**config.mk**
```make
export PLATFORM = asap7
export DESIGN_NAME = freq_trim_calibrator
export DESIGN_NICKNAME = d
export VERILOG_FILES = /design/src/rtl/freq_cal_pkg.sv /design/src/rtl/freq_cal_downcounter.sv /design/src/rtl/freq_trim_calibrator.sv
export SDC_FILE = /design/constraint.sdc
export NUM_CORES = 1
export LEC_CHECK = 0
export BUFFER_PORTS_ARGS = -buffer_cell BUFx2_ASAP7_75t_R
export CAP_MARGIN = 20
export CELL_PAD_IN_SITES_DETAIL_PLACEMENT = 0
export CELL_PAD_IN_SITES_GLOBAL_PLACEMENT = 1
export CORE_ASPECT_RATIO = 1.4
export CORE_UTILIZATION = 46
export CORNER = BC
export DETAILED_ROUTE_END_ITERATION = 10
export GPL_TIMING_DRIVEN = 0
export MAX_ROUTING_LAYER = M5
export PLACE_DENSITY = 0.92
export SKIP_CTS_REPAIR_TIMING = 1
export SYNTH_ARGS = -nofsm -noshare
export SYNTH_HDL_FRONTEND = slang
export SYNTH_SLANG_ARGS = --single-unit
```
**constraint.sdc**
```tcl
# times in ps, capacitances in fF
create_clock -name clk -period 410 [get_ports clk]
set_clock_uncertainty 5 [all_clocks]
set_input_delay 41 -clock clk [delete_from_list [all_inputs] [get_ports clk]]
set_output_delay 41 -clock clk [all_outputs]
set_load 2 [all_outputs]
```
**src/rtl/freq_cal_pkg.sv**
```systemverilog
// Shared types for the frequency trim calibrator.
package freq_cal_pkg;

   // SAR calibration sequencer states.
   typedef enum logic [2:0] {
      IDLE      = 3'd0,
      SETTLE    = 3'd1,
      START     = 3'd2,
      WAIT_ACK  = 3'd3,
      WAIT_DONE = 3'd4,
      DECIDE    = 3'd5,
      FINISH    = 3'd6
   } cal_state_t;

   // Width needed to hold values 0..max_value (never less than 1 bit).
   function automatic int unsigned cnt_width(input int unsigned max_value);
      int unsigned w;
      w = 1;
      while ((64'd1 << w) <= 64'(max_value)) w++;
      return w;
   endfunction

endpackage

```
**src/rtl/freq_cal_downcounter.sv**
```systemverilog
// Loadable down-counter with a zero flag; saturates at zero.
module freq_cal_downcounter #(
   parameter int unsigned WIDTH = 16
) (
   input  logic             clk,
   input  logic             reset,
   input  logic             i_load,
   input  logic [WIDTH-1:0] i_load_value,
   input  logic             i_dec,
   output logic             o_zero
);

   logic [WIDTH-1:0] r_count;

   // Load has priority over decrement; the count never wraps below zero.
   always_ff @(posedge clk) begin
      if (reset) begin
         r_count <= '0;
      end else if (i_load) begin
         r_count <= i_load_value;
      end else if (i_dec && (r_count != '0)) begin
         r_count <= r_count - WIDTH'(1);
      end
   end

   assign o_zero = (r_count == '0);

endmodule

```
**src/rtl/freq_trim_calibrator.sv**
```systemverilog
// Successive-approximation trim controller driving a frequency comparator.
// One trim bit is decided per measurement, MSB first.
module freq_trim_calibrator
   import freq_cal_pkg::*;
#(
   parameter int unsigned TRIM_WIDTH    = 6,
   parameter int unsigned DATA_WIDTH    = 32,
   parameter int unsigned SETTLE_CYCLES = 16,
   parameter int unsigned WDOG_CYCLES   = 65535
) (
   input  logic                  clk,
   input  logic                  reset,
   input  logic                  cal_start,
   input  logic [DATA_WIDTH-1:0] window_value,
   output logic                  cal_busy,
   output logic                  cal_done,
   output logic                  cal_error,
   output logic [TRIM_WIDTH-1:0] trim_code,
   output logic                  meas_enable,
   output logic [DATA_WIDTH-1:0] meas_timeout,
   input  logic                  compare_ge,
   input  logic                  compare_done
);

   localparam int unsigned IDX_W    = cnt_width(TRIM_WIDTH - 1);
   localparam int unsigned SETTLE_W = cnt_width(SETTLE_CYCLES);
   localparam int unsigned WDOG_W   = cnt_width(WDOG_CYCLES);

   cal_state_t            r_state;
   cal_state_t            w_state_next;

   logic [TRIM_WIDTH-1:0] r_trim_code;
   logic [IDX_W-1:0]      r_bit_idx;
   logic [DATA_WIDTH-1:0] r_meas_timeout;
   logic                  r_cal_error;
   logic                  r_ge_q;

   logic                  w_accept;
   logic                  w_settle_load;
   logic                  w_settle_dec;
   logic                  w_settle_zero;
   logic                  w_wdog_load;
   logic                  w_wdog_dec;
   logic                  w_wdog_zero;
   logic                  w_wdog_trip;
   logic                  w_last_bit;
   logic [TRIM_WIDTH-1:0] w_bit_mask;
   logic [TRIM_WIDTH-1:0] w_next_mask;
   logic [TRIM_WIDTH-1:0] w_trim_decided;

   // Settle-time counter, reloaded on every trim change.
   freq_cal_downcounter #(
      .WIDTH (SETTLE_W)
   ) u_settle_cnt (
      .clk          (clk),
      .reset        (reset),
      .i_load       (w_settle_load),
      .i_load_value (SETTLE_W'(SETTLE_CYCLES)),
      .i_dec        (w_settle_dec),
      .o_zero       (w_settle_zero)
   );

   // Measurement watchdog, loaded when a measurement is started.
   freq_cal_downcounter #(
      .WIDTH (WDOG_W)
   ) u_wdog_cnt (
      .clk          (clk),
      .reset        (reset),
      .i_load       (w_wdog_load),
      .i_load_value (WDOG_W'(WDOG_CYCLES)),
      .i_dec        (w_wdog_dec),
      .o_zero       (w_wdog_zero)
   );

   // State register.
   always_ff @(posedge clk) begin
      if (reset) begin
         r_state <= IDLE;
      end else begin
         r_state <= w_state_next;
      end
   end

   // Next-state logic; in WAIT_ACK/WAIT_DONE the comparator event wins over an expiring watchdog.
   always_comb begin
      w_state_next = r_state;
      unique case (r_state)
         IDLE:      if (cal_start) w_state_next = SETTLE;
         SETTLE:    if (w_settle_zero) w_state_next = START;
         START:     w_state_next = WAIT_ACK;
         WAIT_ACK: begin
            if (!compare_done)    w_state_next = WAIT_DONE;
            else if (w_wdog_zero) w_state_next = IDLE;
         end
         WAIT_DONE: begin
            if (compare_done)     w_state_next = DECIDE;
            else if (w_wdog_zero) w_state_next = IDLE;
         end
         DECIDE:    w_state_next = w_last_bit ? FINISH : SETTLE;
         FINISH:    w_state_next = IDLE;
         default:   w_state_next = IDLE;
      endcase
   end

   // State-decoded outputs and counter controls.
   always_comb begin
      w_accept      = (r_state == IDLE) && cal_start;
      w_last_bit    = (r_bit_idx == '0);
      w_settle_load = w_accept || ((r_state == DECIDE) && !w_last_bit);
      w_settle_dec  = (r_state == SETTLE) && !w_settle_zero;
      w_wdog_load   = (r_state == START);
      w_wdog_dec    = ((r_state == WAIT_ACK) || (r_state == WAIT_DONE)) && !w_wdog_zero;
      w_wdog_trip   = w_wdog_zero &&
                      (((r_state == WAIT_ACK)  &&  compare_done) ||
                       ((r_state == WAIT_DONE) && !compare_done));
      meas_enable   = (r_state == START);
      cal_done      = (r_state == FINISH);
      cal_busy      = (r_state != IDLE) && (r_state != FINISH);
   end

   // Trim bit arithmetic for the DECIDE step.
   always_comb begin
      w_bit_mask     = TRIM_WIDTH'(1) << r_bit_idx;
      w_next_mask    = w_last_bit ? '0 : (TRIM_WIDTH'(1) << (r_bit_idx - IDX_W'(1)));
      w_trim_decided = r_ge_q ? r_trim_code : (r_trim_code & ~w_bit_mask);
   end

   // Datapath registers: trim code, bit index, window, result capture and sticky error.
   always_ff @(posedge clk) begin
      if (reset) begin
         r_trim_code    <= '0;
         r_bit_idx      <= '0;
         r_meas_timeout <= '0;
         r_cal_error    <= 1'b0;
         r_ge_q         <= 1'b0;
      end else begin
         if (w_accept) begin
            r_trim_code    <= TRIM_WIDTH'(1) << (TRIM_WIDTH - 1);
            r_bit_idx      <= IDX_W'(TRIM_WIDTH - 1);
            r_meas_timeout <= window_value;
            r_cal_error    <= 1'b0;
         end
         if (w_wdog_trip) begin
            r_cal_error <= 1'b1;
         end
         if ((r_state == WAIT_DONE) && compare_done) begin
            r_ge_q <= compare_ge;
         end
         if (r_state == DECIDE) begin
            r_trim_code <= w_trim_decided | w_next_mask;
            if (!w_last_bit) begin
               r_bit_idx <= r_bit_idx - IDX_W'(1);
            end
         end
      end
   end

   assign trim_code    = r_trim_code;
   assign meas_timeout = r_meas_timeout;
   assign cal_error    = r_cal_error;

endmodule
```
Word-level counts from Yosys, hierarchy flattened --
Index checks and enable logic that the tools add are counted. Widths: inputs -> output; s select.
Word-level totals: output and inout bits 42, register bits 67
Operators by class: equality and inequality tests 9, bitwise logic cells 3, mux-type cells 20, shifts and indexed selects 2, reduce and logical (&&, ||, !) cells 31, add/subtract/negate cells 3
Operators with widths (number):
- $mux 16 | 2
- $mux 3 | 9
- $mux 6 | 4
- $pmux 3 s6 | 1
- $logic_not 16->1 | 1
- $reduce_bool 16->1 | 1
- $sub 16x1->16 const B | 1
- $shl 1x3->6 const A | 2
- $logic_and 1x1->1 | 11
- $mux 5 | 2
- $eq 3x3->1 const B | 3
- $reduce_bool 2->1 | 4
- $and 6x6->6 | 1
- $eq 3x2->1 const B | 2
- $logic_not 3->1 | 2
- $not 6->6 | 1
- $or 6x6->6 | 1
- $logic_not 5->1 | 1
- $reduce_bool 5->1 | 1
- $sub 5x1->5 const B | 1
- $logic_not 1->1 | 4
- $ne 2x2->1 const B | 2
- $eq 3x1->1 const B | 1
- $logic_or 1x1->1 | 3
- 6 further kinds | 7

Logic depth before layout (Yosys ltp) --
Gate-level depths: netlist of the first run.
depth in word-level cells 6, depth in mapped cells 9, gate-level depth less buffers 6

By module --
A second synthesis of the first run with hierarchy kept.
Second synthesis, totals: cell total of the unflattened synthesis 434, area total of the unflattened synthesis 53.421 µm²
By module, submodules not included:
- freq_trim_calibrator | seq. area each 13.414 µm², cells each 258, times used 1, area an instance 31.624 µm²
- freq_cal_downcounter (u_wdog_cnt) | seq. area each 4.666 µm², cells each 143, times used 1, area an instance 17.686 µm²
- freq_cal_downcounter (u_settle_cnt) | seq. area each 1.458 µm², cells each 33, times used 1, area an instance 4.112 µm²

Worst setup path after synthesis of the first run --
OpenSTA, ideal clock, no wires.
path kind register -> register, from reg u_wdog_cnt.r_count[0], to reg u_wdog_cnt.r_count[6], arrival 187.4 ps, clock period less this slack 202.5 ps, slack 207.5 ps, setup time 10.1 ps, stages on the path, launching flop included 8, data required time 394.9 ps, cells stage by stage DFFHQNx1 AND4x2 AND2x4 AO32x1 BUFx6f BUFx12f OAI21x1 OA211x2
Between the ends: cells in the longest elaborated chain, start to end 5, elaborated cells on any way between the ends 9, those cells by class add/sub: 1; mux: 2; reduce/logical: 6
RTL lines:
- from (decl) | RTL line freq_cal_downcounter.sv:13 | logic [WIDTH-1:0] r_count;
- from (signal assigned) | RTL line freq_cal_downcounter.sv:20 | r_count <= i_load_value;
- from (signal assigned) | RTL line freq_cal_downcounter.sv:22 | r_count <= r_count - WIDTH'(1);
- branches (longest 5 deep; another with $sub 16x1->16)
Parallel ways; which one is timed is not known. The select of a mux whose other input is x is not followed. A chain may end at the register's enable or synchronous reset.

Worst setup path in the final report of the first run --
from reg r_state[2], to out meas_enable
Between the ends: cells in the longest elaborated chain, start to end 1
RTL lines:
- from (decl) | RTL line freq_trim_calibrator.sv:29 | cal_state_t r_state;
- from (signal assigned) | RTL line freq_trim_calibrator.sv:80 | r_state <= w_state_next;
- $eq 3x2->1 | RTL line freq_trim_calibrator.sv:116 | meas_enable = (r_state == START);
- to (decl) | RTL line freq_trim_calibrator.sv:19 | output logic meas_enable,
Every way passes these cells.

==> results of run 1 <==
power by group through the flow:
stage                     combinational (mW)  clock (mW)  sequential [mW]
after floorplan                        0.476           0            0.387
after CTS                              0.550       0.181            0.383
after global routing                   0.571       0.189            0.386
after detailed placement               0.548           0            0.393
final                                  0.549       0.178            0.383
after global placement                 0.544           0            0.392
metal layers:
metal / vias up / global-route usage, % / wire length, µm
M1: 1459 / - / -
M2: 1866 / 16.1 / 341
M3: 169 / 17.1 / 482
M4: 62 / 2.65 / 65
M5: 0 / 3.33 / 57
M6: 0 / - / 0
M7: - / - / 0
through the flow:
step | hold WS (ps) | area [µm²]
after floorplan | 38.6 | 48.0
after global placement | 39.7 | 56.3
after detailed placement | 40.2 | 56.3
after CTS | 8.10 | 58.0
after global routing | 5.67 | 58.0
final | 9.11 | 58.0
sequential cells by signal, indices dropped and copies added, names as in the netlist:
signal                flops
u_settle_cnt.r_count      5
r_ge_q                    1
trim_code                 6
r_state                   3
meas_timeout             32
cal_error                 1
r_bit_idx                 3
u_wdog_cnt.r_count       16
cells in the final DEF (no fill, tap or decap), drive strengths merged:
cell,instances
AND4,12
OR4,5
DFFHQN,67
AND3,14
OR3,10
OAI21,6
AOI221,7
NOR2,16
XNOR2,3
OA21,8
OA211,44
AO21,13
AND5,5
BUF,114
AOI211,2
OR2,33
NAND2,15
OA33,1
XOR2,2
AO32,2
AO221,2
INV,67
AOI21,11
AND2,10
critical path: stages, from the launching register on:
cell and delay (ps):
DFFHQNx1 39, BUFx4f 19, INVx2 11, OR3x1 22, BUFx3 19, INVx2 12
BUFx6f 18, BUFx2 17
cells by family (layout without fill, tap and decap cells):
kind of cell              Yosys count  after routing  share of synthesized area, %
AOI/OAI and AO/OA                  96             96                          24.0
xor gates and xnor gates            5              5                          1.67
buffers and inverters              87            181                          10.7
and+or+nand+nor                   120            120                          23.0
DFF                                67             67                          40.7
final cells by class:
class / count / area, µm²
fill: 575 / 44.0
inverter: 62 / 2.80
sequential: 67 / 19.5
tap: 88 / 2.57
buffer: 25 / 2.32
clock inverter: 5 / 0.423
multi-input combinational: 221 / 23.4
timing repair buffer: 78 / 5.69
clock buffer: 11 / 1.27
final timing paths:
kind                                            start               endpoint  slack [ps]  cells past startpoint
worst min register to register           trim_code[2]           trim_code[2]          40                      2
worst max register to register  u_wdog_cnt.r_count[0]  u_wdog_cnt.r_count[8]         198                      6
worst min-delay path                       compare_ge                 r_ge_q           9                      2
worst max-delay path                       r_state[2]            meas_enable         154                      7
==> results by group, run 1 <==
Logic synthesis
  • Sequential cell area fraction in the yosys report: 40.7%
  • Top_reg_cell synth: DFFHQNx1
  • Cell taking the most area after synthesis: DFFHQNx1
  • Synth top area share: between 40% and 50%
  • Post-Syn Area: roughly 48 µm²
  • Syn_nets: 412
  • Count leader, synth: DFFHQNx1
  • Cell variety after synth: 34
  • Commonest cells in the synthesized netlist: DFFHQNx1 (67), INVx1 (59), OA211x2 (44), OR2x2 (33), BUFx2 (17)
  • Async S/R FF share, synth: 0%
  • Seq cells post-synth: 67
  • Dominant cells by area after synthesis: DFFHQNx1 (41%), OA211x2 (11%), OR2x2 (6.0%)
  • Yosys warning count: 1
  • Avg Synthesized Cell Area: approximately 0.13 µm²
  • Gate count of the mapped netlist: roughly 380

Power and ir drop
  • VDD IR max: 0.00486 V
  • Cell internal pwr: roughly 0.69 mW
  • Clock Power Share: approximately 16%
  • Part of the power in registers: about a third
  • Pwr dens: around 19,000 mW/mm²
  • Logic pwr share: just under 50%
  • Psw: approximately 0.42 mW
  • Final Power: 1.11 mW
  • Switch share: 38.1%
  • Leak: approximately 37 nW

Detailed routing
  • # DRC: 0
  • WL/cell: ~1.7 µm
  • Drt total wl: ~950 µm
  • 1st-pass router iterations: 4
  • Vias/cell: approximately 6.4
  • Via Count: about 3,600
  • Iteration-0 DRC Markers: 55
  • Routed Antenna Nets: 0

Setup path
  • Required @ worst endpoint: between 300 and 400 ps
  • Critical Path End Type: primary output
  • Crit path DAT: between 200 and 250 ps
  • Critical Path Source Type: register
  • Crit path max fanout: 10
  • WS Path Type: reg -> out

Layout
  • Antenna diode instance count: 0
  • Core Util, Final: 56.8%
  • Share of cells above drive strength 1: about half
  • NumNets Final: around 500
  • Final instance count without filler cells: around 560
  • Area delta synth->final: 20.7%

Clocking
  • H-tree depth: 3
  • CTS tree: done
  • Max clock buf depth: 2
  • Total CTS buffers: 9
  • Clock latency on the worst-skew pair: between 40 and 50 ps
  • CTS Root Cell: BUFx4
  • Worst-path clk slew: roughly 17 ps
  • Clock sink total: 67

Floorplanning
  • Die area: roughly 150 µm²
  • Core area: between 100 and 150 µm²
  • Die H: 14.1 µm
  • Number of placed I/O pins: between 70 and 80
  • DIE WIDTH: 10.6 µm
  • Site row count: 44
  • Starting density of the core: between 40% and 50%

Placed design
  • Setup WS pre-CTS: 196 ps
  • Placed Instances: approximately 540
  • Routability cong.: about 0.57
  • DP HPWL: approximately 720 µm
  • I/O Buffers: 78

STA
  • Final period util: a little over three fifths
  • Setup_tns: 0 ps
  • Hold Vio Cnt, Final: 0
  • Final slew viol count: 0
  • FMAX: ~4 GHz
  • RSZ-0062 raised after global routing: no
  • Worst-margin pin slew: approximately 52 ps
  • Worst rel slew slack: a little over four fifths
  • Final setup violation count: 0
  • Final setup margin: around 150 ps
  • Tmin final: ~260 ps

Global routing
  • Largest net degree at the start of global routing: 13
  • Gr ovfl total: 0
  • Vias in the first global route: about 3,500
  • First-pass GRT wire length: 1.56 mm
  • Total GRT Usage: between 10% and 20%

Job
  • # Max-Cap Violations: 0

Hold path
  • Min-delay worst type: in -> reg

Outcome
  • Status: finished, final reports clean
(Power assumes the default switching activity.)
==> inputs of run 2 (changes only) <==
--- a/config.mk
+++ b/config.mk
@@ -10,12 +10,12 @@
 export CELL_PAD_IN_SITES_DETAIL_PLACEMENT = 0
 export CELL_PAD_IN_SITES_GLOBAL_PLACEMENT = 1
 export CORE_ASPECT_RATIO = 1.4
-export CORE_UTILIZATION = 46
+export CORE_UTILIZATION = 43
 export CORNER = BC
 export DETAILED_ROUTE_END_ITERATION = 10
 export GPL_TIMING_DRIVEN = 0
 export MAX_ROUTING_LAYER = M5
-export PLACE_DENSITY = 0.92
+export PLACE_DENSITY = 0.87
 export SKIP_CTS_REPAIR_TIMING = 1
 export SYNTH_ARGS = -nofsm -noshare
 export SYNTH_HDL_FRONTEND = slang
==> constraint.sdc (replaced) <==
# times in ps, capacitances in fF
create_clock -name clk -period 260 [get_ports clk]
set_clock_uncertainty 5 [all_clocks]
set_input_delay 26 -clock clk [delete_from_list [all_inputs] [get_ports clk]]
set_output_delay 26 -clock clk [all_outputs]
set_load 2 [all_outputs]
==> run 2 against run 1 <==
Critical path depth did not move. Critical path type unchanged. Largest cell class unchanged. Setup slack got worse by 130 ps. Combinational power grew 58%. First-iteration DRC count up 130%.
==> results by group, run 2 (same netlist as run 1, synthesis figures left out) <==
Outcome
  • Status: finished, final reports clean

Clocking
  • CTS Root Cell: BUFx4
  • Clock latency on the worst-skew pair: 46 ps (about the same)
  • Total CTS buffers: 9 (unchanged)
  • H-tree depth: 3 (unchanged)
  • CTS tree: done
  • Clock sink total: 67 (unchanged)
  • Worst-path clk slew: 17 ps (about the same)
  • Max clock buf depth: 2 (unchanged)

Setup path
  • Required @ worst endpoint: 229 ps (-135 ps)
  • WS Path Type: reg -> out
  • CP cell instances: BUFx4f, INVx2, OR3x1, BUFx3, INVx2, BUFx6f, BUFx2
  • Crit path DAT: 207 ps (-3 ps)
  • Worst path max stage delay: 39 ps (about the same)
  • Critical Path Source Type: register
  • Reg2reg setup slack: 48 ps (-150 ps)
  • Register-to-Register Path Depth: 6 (unchanged)
  • Crit path top cell by count: INVx2
  • RR Endpoint: u_wdog_cnt.r_count[1]
  • CP max stage cell: DFFHQNx1
  • RR Startpoint: u_wdog_cnt.r_count[0]
  • Crit path max-delay family: buffers and inverters
  • Critical Path End Type: primary output
  • Crit path max fanout: 10 (unchanged)
  • Buffers plus inverters on the worst setup path: 6 (unchanged)

Layout
  • Max reg flops: 32 (unchanged)
  • NumNets Final: 502 (+0.20%)
  • Fillers: 581 (+1.0%)
  • Commonest non-fill, non-tap cell in the layout: BUFx2
  • Share of cells above drive strength 1: 48.7% (+0.11 points)
  • Area delta synth->final: 22.2%
  • Final instance count without filler cells: 562 (+0.90%)
  • Commonest non-fill, non-tap cells in the layout: BUFx2 (96), DFFHQNx1 (67), INVx1 (59), OA211x2 (44), OR2x2 (33)
  • Core Util, Final: 53.4% (-3.5 points)
  • Antenna diode instance count: 0 (unchanged)

Detailed routing
  • Via Count: 3,537 (-0.53%)
  • WL/cell: 1.72 µm (+1.1%)
  • Wire length on M3: 486 µm (+0.83%)
  • WL M2: 373 µm (+9.4%)
  • # DRC: 0 (unchanged)
  • Routed Antenna Nets: 0 (unchanged)
  • 1st-pass router iterations: 3 (-1)
  • Vias/cell: 6.29 (-1.4%)
  • Drt total wl: 965 µm (+2.0%)
  • Routed wl M4: 54 µm (-17%)
  • Iteration-0 DRC Markers: 124 (+130%)

Floorplanning
  • Core area: 110 µm² (+7.8%)
  • Number of placed I/O pins: 79 (unchanged)
  • Starting density of the core: 43.7% (-3.4 points)
  • Site row count: 46 (+4.5%)
  • DIE WIDTH: 10.9 µm (+2.8%)
  • Die H: 14.5 µm (+2.9%)
  • Die area: 159 µm² (+5.8%)

Global routing
  • Vias in the first global route: 3,304 (-6.0%)
  • First-pass GRT wire length: 1.54 mm (-1.2%)
  • Total GRT Usage: 9.75% (-0.76 points)
  • Gr ovfl total: 0 (unchanged)
  • Largest net degree at the start of global routing: 12 (-1)

Power and ir drop
  • VDD IR max: 0.00828 V (+70%)
  • Leak: 37.4 nW (+1.7%)
  • Pwr dens: 31,200 mW/mm² (+63%)

STA
  • Setup_tns: 0 ps (unchanged)
  • Worst-margin pin slew: 52.2 ps (+0.639 ps)
  • Tmin final: 238 ps
  • Final setup violation count: 0 (unchanged)
  • Final period util: 91.5%
  • FMAX: ~4.2 GHz
  • Hold WS: 6.02 ps (-3.09 ps)
  • Final setup margin: 22.0 ps (-132 ps)
  • Worst rel slew slack: 83.7% (-0.20 points)
  • RSZ-0062 raised after global routing: no
  • Final slew viol count: 0 (unchanged)
  • Hold Vio Cnt, Final: 0 (unchanged)

Placed design
  • Routability cong.: 0.556 (-2.2%)
  • Placed Instances: 545 (+0.74%)
  • I/O Buffers: 78 (unchanged)
  • Setup WS pre-CTS: 44.7 ps (-152 ps)
  • DP HPWL: 732 µm (+1.2%)

Job
  • # Max-Cap Violations: 0 (unchanged)

Hold path
  • Min-Delay Endpoint: r_ge_q
  • Hold Startpoint: compare_ge
  • Worst Hold Depth: 3 (+1)
  • Min-delay worst type: in -> reg
-- run 2: per-stage QoR --
| stage | power (mW) | area, µm² |
|---|---|---|
| global route | 1.89 | 58.7 |
| global placement | 1.48 | 56.4 |
| finish | 1.83 | 58.7 |
| detailed placement | 1.49 | 56.4 |
| CTS | 1.84 | 58.7 |
| floorplan | 1.36 | 48.0 |
-- run 2: cell type report --
type,count,area (µm²),area share [%]
sequential,67,19.5,33.3
timing repair buffer,79,5.76,9.81
clock inverter,1,0.0729,0.124
clock buffer,15,2.17,3.70
inverter,62,2.80,4.77
tap,92,2.68,4.57
multi-input combinational,221,23.4,39.8
buffer,25,2.32,3.95
-- run 2: worst register-to-register path, stage by stage (launching register included) --
cell and delay [ps]:
DFFHQNx1 54, AND4x2 43, AND2x4 19, AO32x1 20
BUFx6f 17, NOR2x2 24, AOI221x1 18
-- run 2: where the power goes --
part | switching [mW] | total (mW) | internal [mW] | leakage, nW
Sequential | 0.0715 | 0.604 | 0.533 | 10.9
Combinational | 0.445 | 0.868 | 0.422 | 24.6
Clock | 0.144 | 0.359 | 0.214 | 1.91
-- run 2: layer usage --
| layer | part of all wire, % | up-vias | GRT usage, % |
|---|---|---|---|
| M7 | 0 | - | - |
| M6 | 0 | 0 | - |
| M5 | 5.3 | 0 | 3.19 |
| M4 | 5.6 | 58 | 2.66 |
| M3 | 50 | 139 | 15.7 |
| M2 | 39 | 1879 | 14.8 |
| M1 | - | 1461 | - |
-- run 2: worst max path at each step --
stage                     slack [ps]                endpoint                  start  depth (start not counted)
final                             22             meas_enable             r_state[2]                          7
after global routing              16             meas_enable             r_state[2]                          7
after CTS                         22             meas_enable             r_state[2]                          7
after detailed placement          45  u_wdog_cnt.r_count[10]  u_wdog_cnt.r_count[0]                          7
after global placement            46  u_wdog_cnt.r_count[10]  u_wdog_cnt.r_count[0]                          7
after floorplan                   58   u_wdog_cnt.r_count[6]  u_wdog_cnt.r_count[0]                          7
==> inputs of run 3 (changes only) <==
--- a/config.mk
+++ b/config.mk
@@ -14,7 +14,6 @@
 export CORNER = BC
 export DETAILED_ROUTE_END_ITERATION = 10
 export GPL_TIMING_DRIVEN = 0
-export MAX_ROUTING_LAYER = M5
 export PLACE_DENSITY = 0.87
 export SKIP_CTS_REPAIR_TIMING = 1
 export SYNTH_ARGS = -nofsm -noshare
==> run 3 against run 2 <==
Core utilization unchanged. Setup slack got worse by 0.30 ps. Routed wire length increased by 0.31%. Sequential power about the same. Clock power about the same. First-iteration DRC count decreased by 27%. Register-to-register slack about the same. Worst hold slack improved by 0.069 ps. Combinational power about the same. Critical endpoint unchanged. Highest routed layer unchanged.
==> results by group, run 3 (same netlist as run 1, synthesis figures left out) <==
STA
  • Final setup violation count: 0 (unchanged)
  • Hold Vio Cnt, Final: 0 (unchanged)
  • Tmin final: 238 ps (+0.296 ps)
  • Worst rel slew slack: 84.3% (+0.58 points)
  • FMAX: 4.20 GHz (-0.12%)
  • Setup_tns: 0 ps (unchanged)
  • RSZ-0062 raised after global routing: no
  • Worst-margin pin slew: 50.4 ps (-1.86 ps)
  • Final slew viol count: 0 (unchanged)
  • Final period util: 91.6% (+0.11 points)

Clocking
  • Max clock buf depth: 2 (unchanged)
  • Clock latency on the worst-skew pair: 46 ps (about the same)
  • Worst-path clk slew: 17 ps (about the same)
  • CTS tree: done
  • Total CTS buffers: 9 (unchanged)
  • H-tree depth: 3 (unchanged)
  • CTS Root Cell: BUFx4
  • Clock sink total: 67 (unchanged)

Placed design
  • DP HPWL: 732 µm (unchanged)
  • Routability cong.: 0.533 (-4.2%)
  • Area after DPL: 56.4 µm² (unchanged)
  • I/O Buffers: 78 (unchanged)

Detailed routing
  • Drt total wl: 968 µm (+0.31%)
  • 1st-pass router iterations: 3 (unchanged)
  • # DRC: 0 (unchanged)
  • Via Count: 3,562 (+0.71%)
  • Routed wl M4: 58 µm (+7.4%)
  • WL/cell: 1.72 µm (+0.31%)
  • Routed Antenna Nets: 0 (unchanged)
  • Wire length on M3: 491 µm (+1.0%)
  • WL M2: 369 µm (-1.1%)
  • Vias/cell: 6.34 (+0.71%)
  • Iteration-0 DRC Markers: 90 (-27%)

Layout
  • Antenna diode instance count: 0 (unchanged)
  • Final instance area: 58.7 µm² (unchanged)
  • Area delta synth->final: 22.2% (unchanged)
  • Share of cells above drive strength 1: 48.7% (unchanged)
  • Fillers: 581 (unchanged)
  • Max reg flops: 32 (unchanged)
  • Commonest non-fill, non-tap cells in the layout: BUFx2 (96), DFFHQNx1 (67), INVx1 (59), OA211x2 (44), OR2x2 (33)
  • NumNets Final: 502 (unchanged)
  • Commonest non-fill, non-tap cell in the layout: BUFx2

Power and ir drop
  • Final Power: 1.83 mW (about the same)
  • Leak: 37.4 nW (unchanged)
  • Pwr dens: 31,200 mW/mm² (about the same)
  • VDD IR max: 0.00828 V (about the same)

Global routing
  • Gr ovfl total: 0 (unchanged)
  • Vias in the first global route: 3,316 (+0.36%)
  • First-pass GRT wire length: 1.54 mm (unchanged)
  • Total GRT Usage: 7.47% (-2.3 points)
  • Largest net degree at the start of global routing: 12 (unchanged)

Setup path
  • Buffers plus inverters on the worst setup path: 6 (unchanged)
  • Crit path max fanout: 10 (unchanged)
  • Crit path max-delay family: buffers and inverters
  • Critical Path End Type: primary output
  • WS Path Type: reg -> out
  • CP max stage cell: DFFHQNx1
  • Worst path max stage delay: 39 ps (about the same)
  • CP cell instances: BUFx4f, INVx2, OR3x1, BUFx3, INVx2, BUFx6f, BUFx2
  • Required @ worst endpoint: 229 ps (about the same)
  • Crit path top cell by count: INVx2
  • Crit path DAT: 207 ps (about the same)
  • Critical Path Source Type: register

Floorplanning
  • DIE WIDTH: 10.9 µm (unchanged)
  • Die area: 159 µm² (unchanged)
  • Die H: 14.5 µm (unchanged)
  • Site row count: 46 (unchanged)
  • Core area: 110 µm² (unchanged)
  • Starting density of the core: 43.7% (unchanged)
  • Number of placed I/O pins: 79 (unchanged)

Outcome
  • Status: finished, final reports clean

Hold path
  • Min-delay worst type: in -> reg

Job
  • # Max-Cap Violations: 0 (unchanged)
## run 3: cell counts in the layout (fill, tap and decap cells not counted)
Identical to the previous run, type by type.
## run 3: path summary, 6_finish.rpt
path	slack, ps	from	cells after the start	end
worst max-delay path	22	r_state[2]	7	meas_enable
worst min-delay path	6	compare_ge	3	r_ge_q
worst min register to register	40	trim_code[1]	2	trim_code[1]
worst max register to register	48	u_wdog_cnt.r_count[0]	7	u_wdog_cnt.r_count[6]
## run 3: worst register-to-register path: stages, from the launching register on
cell and delay [ps]:
DFFHQNx1 54, AND4x2 43, AND2x4 19, AO32x1 20, BUFx6f 17, BUFx12f 19
OAI21x1 7, OA211x2 27
## run 3: power breakdown
part	leakage [nW]	switching (mW)	total, mW	internal, mW
Sequential	10.9	0.0719	0.605	0.533
Clock	1.91	0.144	0.359	0.214
Combinational	24.6	0.446	0.868	0.422
Total	37.4	0.662	1.83	1.17
## run 3: area by class of cell
class	instances	area (µm²)	share of cell area [%]
Timing Repair Buffer	79	5.76	9.81
Clock inverter	1	0.0729	0.124
Sequential cell	67	19.5	33.3
Inverter	62	2.80	4.77
Tap cell	92	2.68	4.57
Buffer	25	2.32	3.95
Clock buffer	15	2.17	3.70
Multi-Input combinational cell	221	23.4	39.8
## run 3: per-layer routing
metal  GRT usage [%]  vias to the layer above  part of all wire (%)
M1                 -                     1461                     -
M2              14.8                     1876                    38
M3              15.8                      163                    51
M4              2.59                       62                   6.0
M5              3.04                        0                   5.0
M6                 0                        0                     0
M7                 0                        -                     0
## run 3: per-stage QoR
step           utilization (%)  setup slack (ps)  instances  hold slack, ps
4_1_cts                   53.3              21.8        561           -7.11
6_report                  53.4              21.7        562            6.09
3_3_place_gp              51.3              46.2        545            40.0
2_1_floorplan                -              57.5        375            32.1
3_5_place_dp              51.3              44.8        545            40.2
5_1_grt                   53.4              15.9        562            3.41
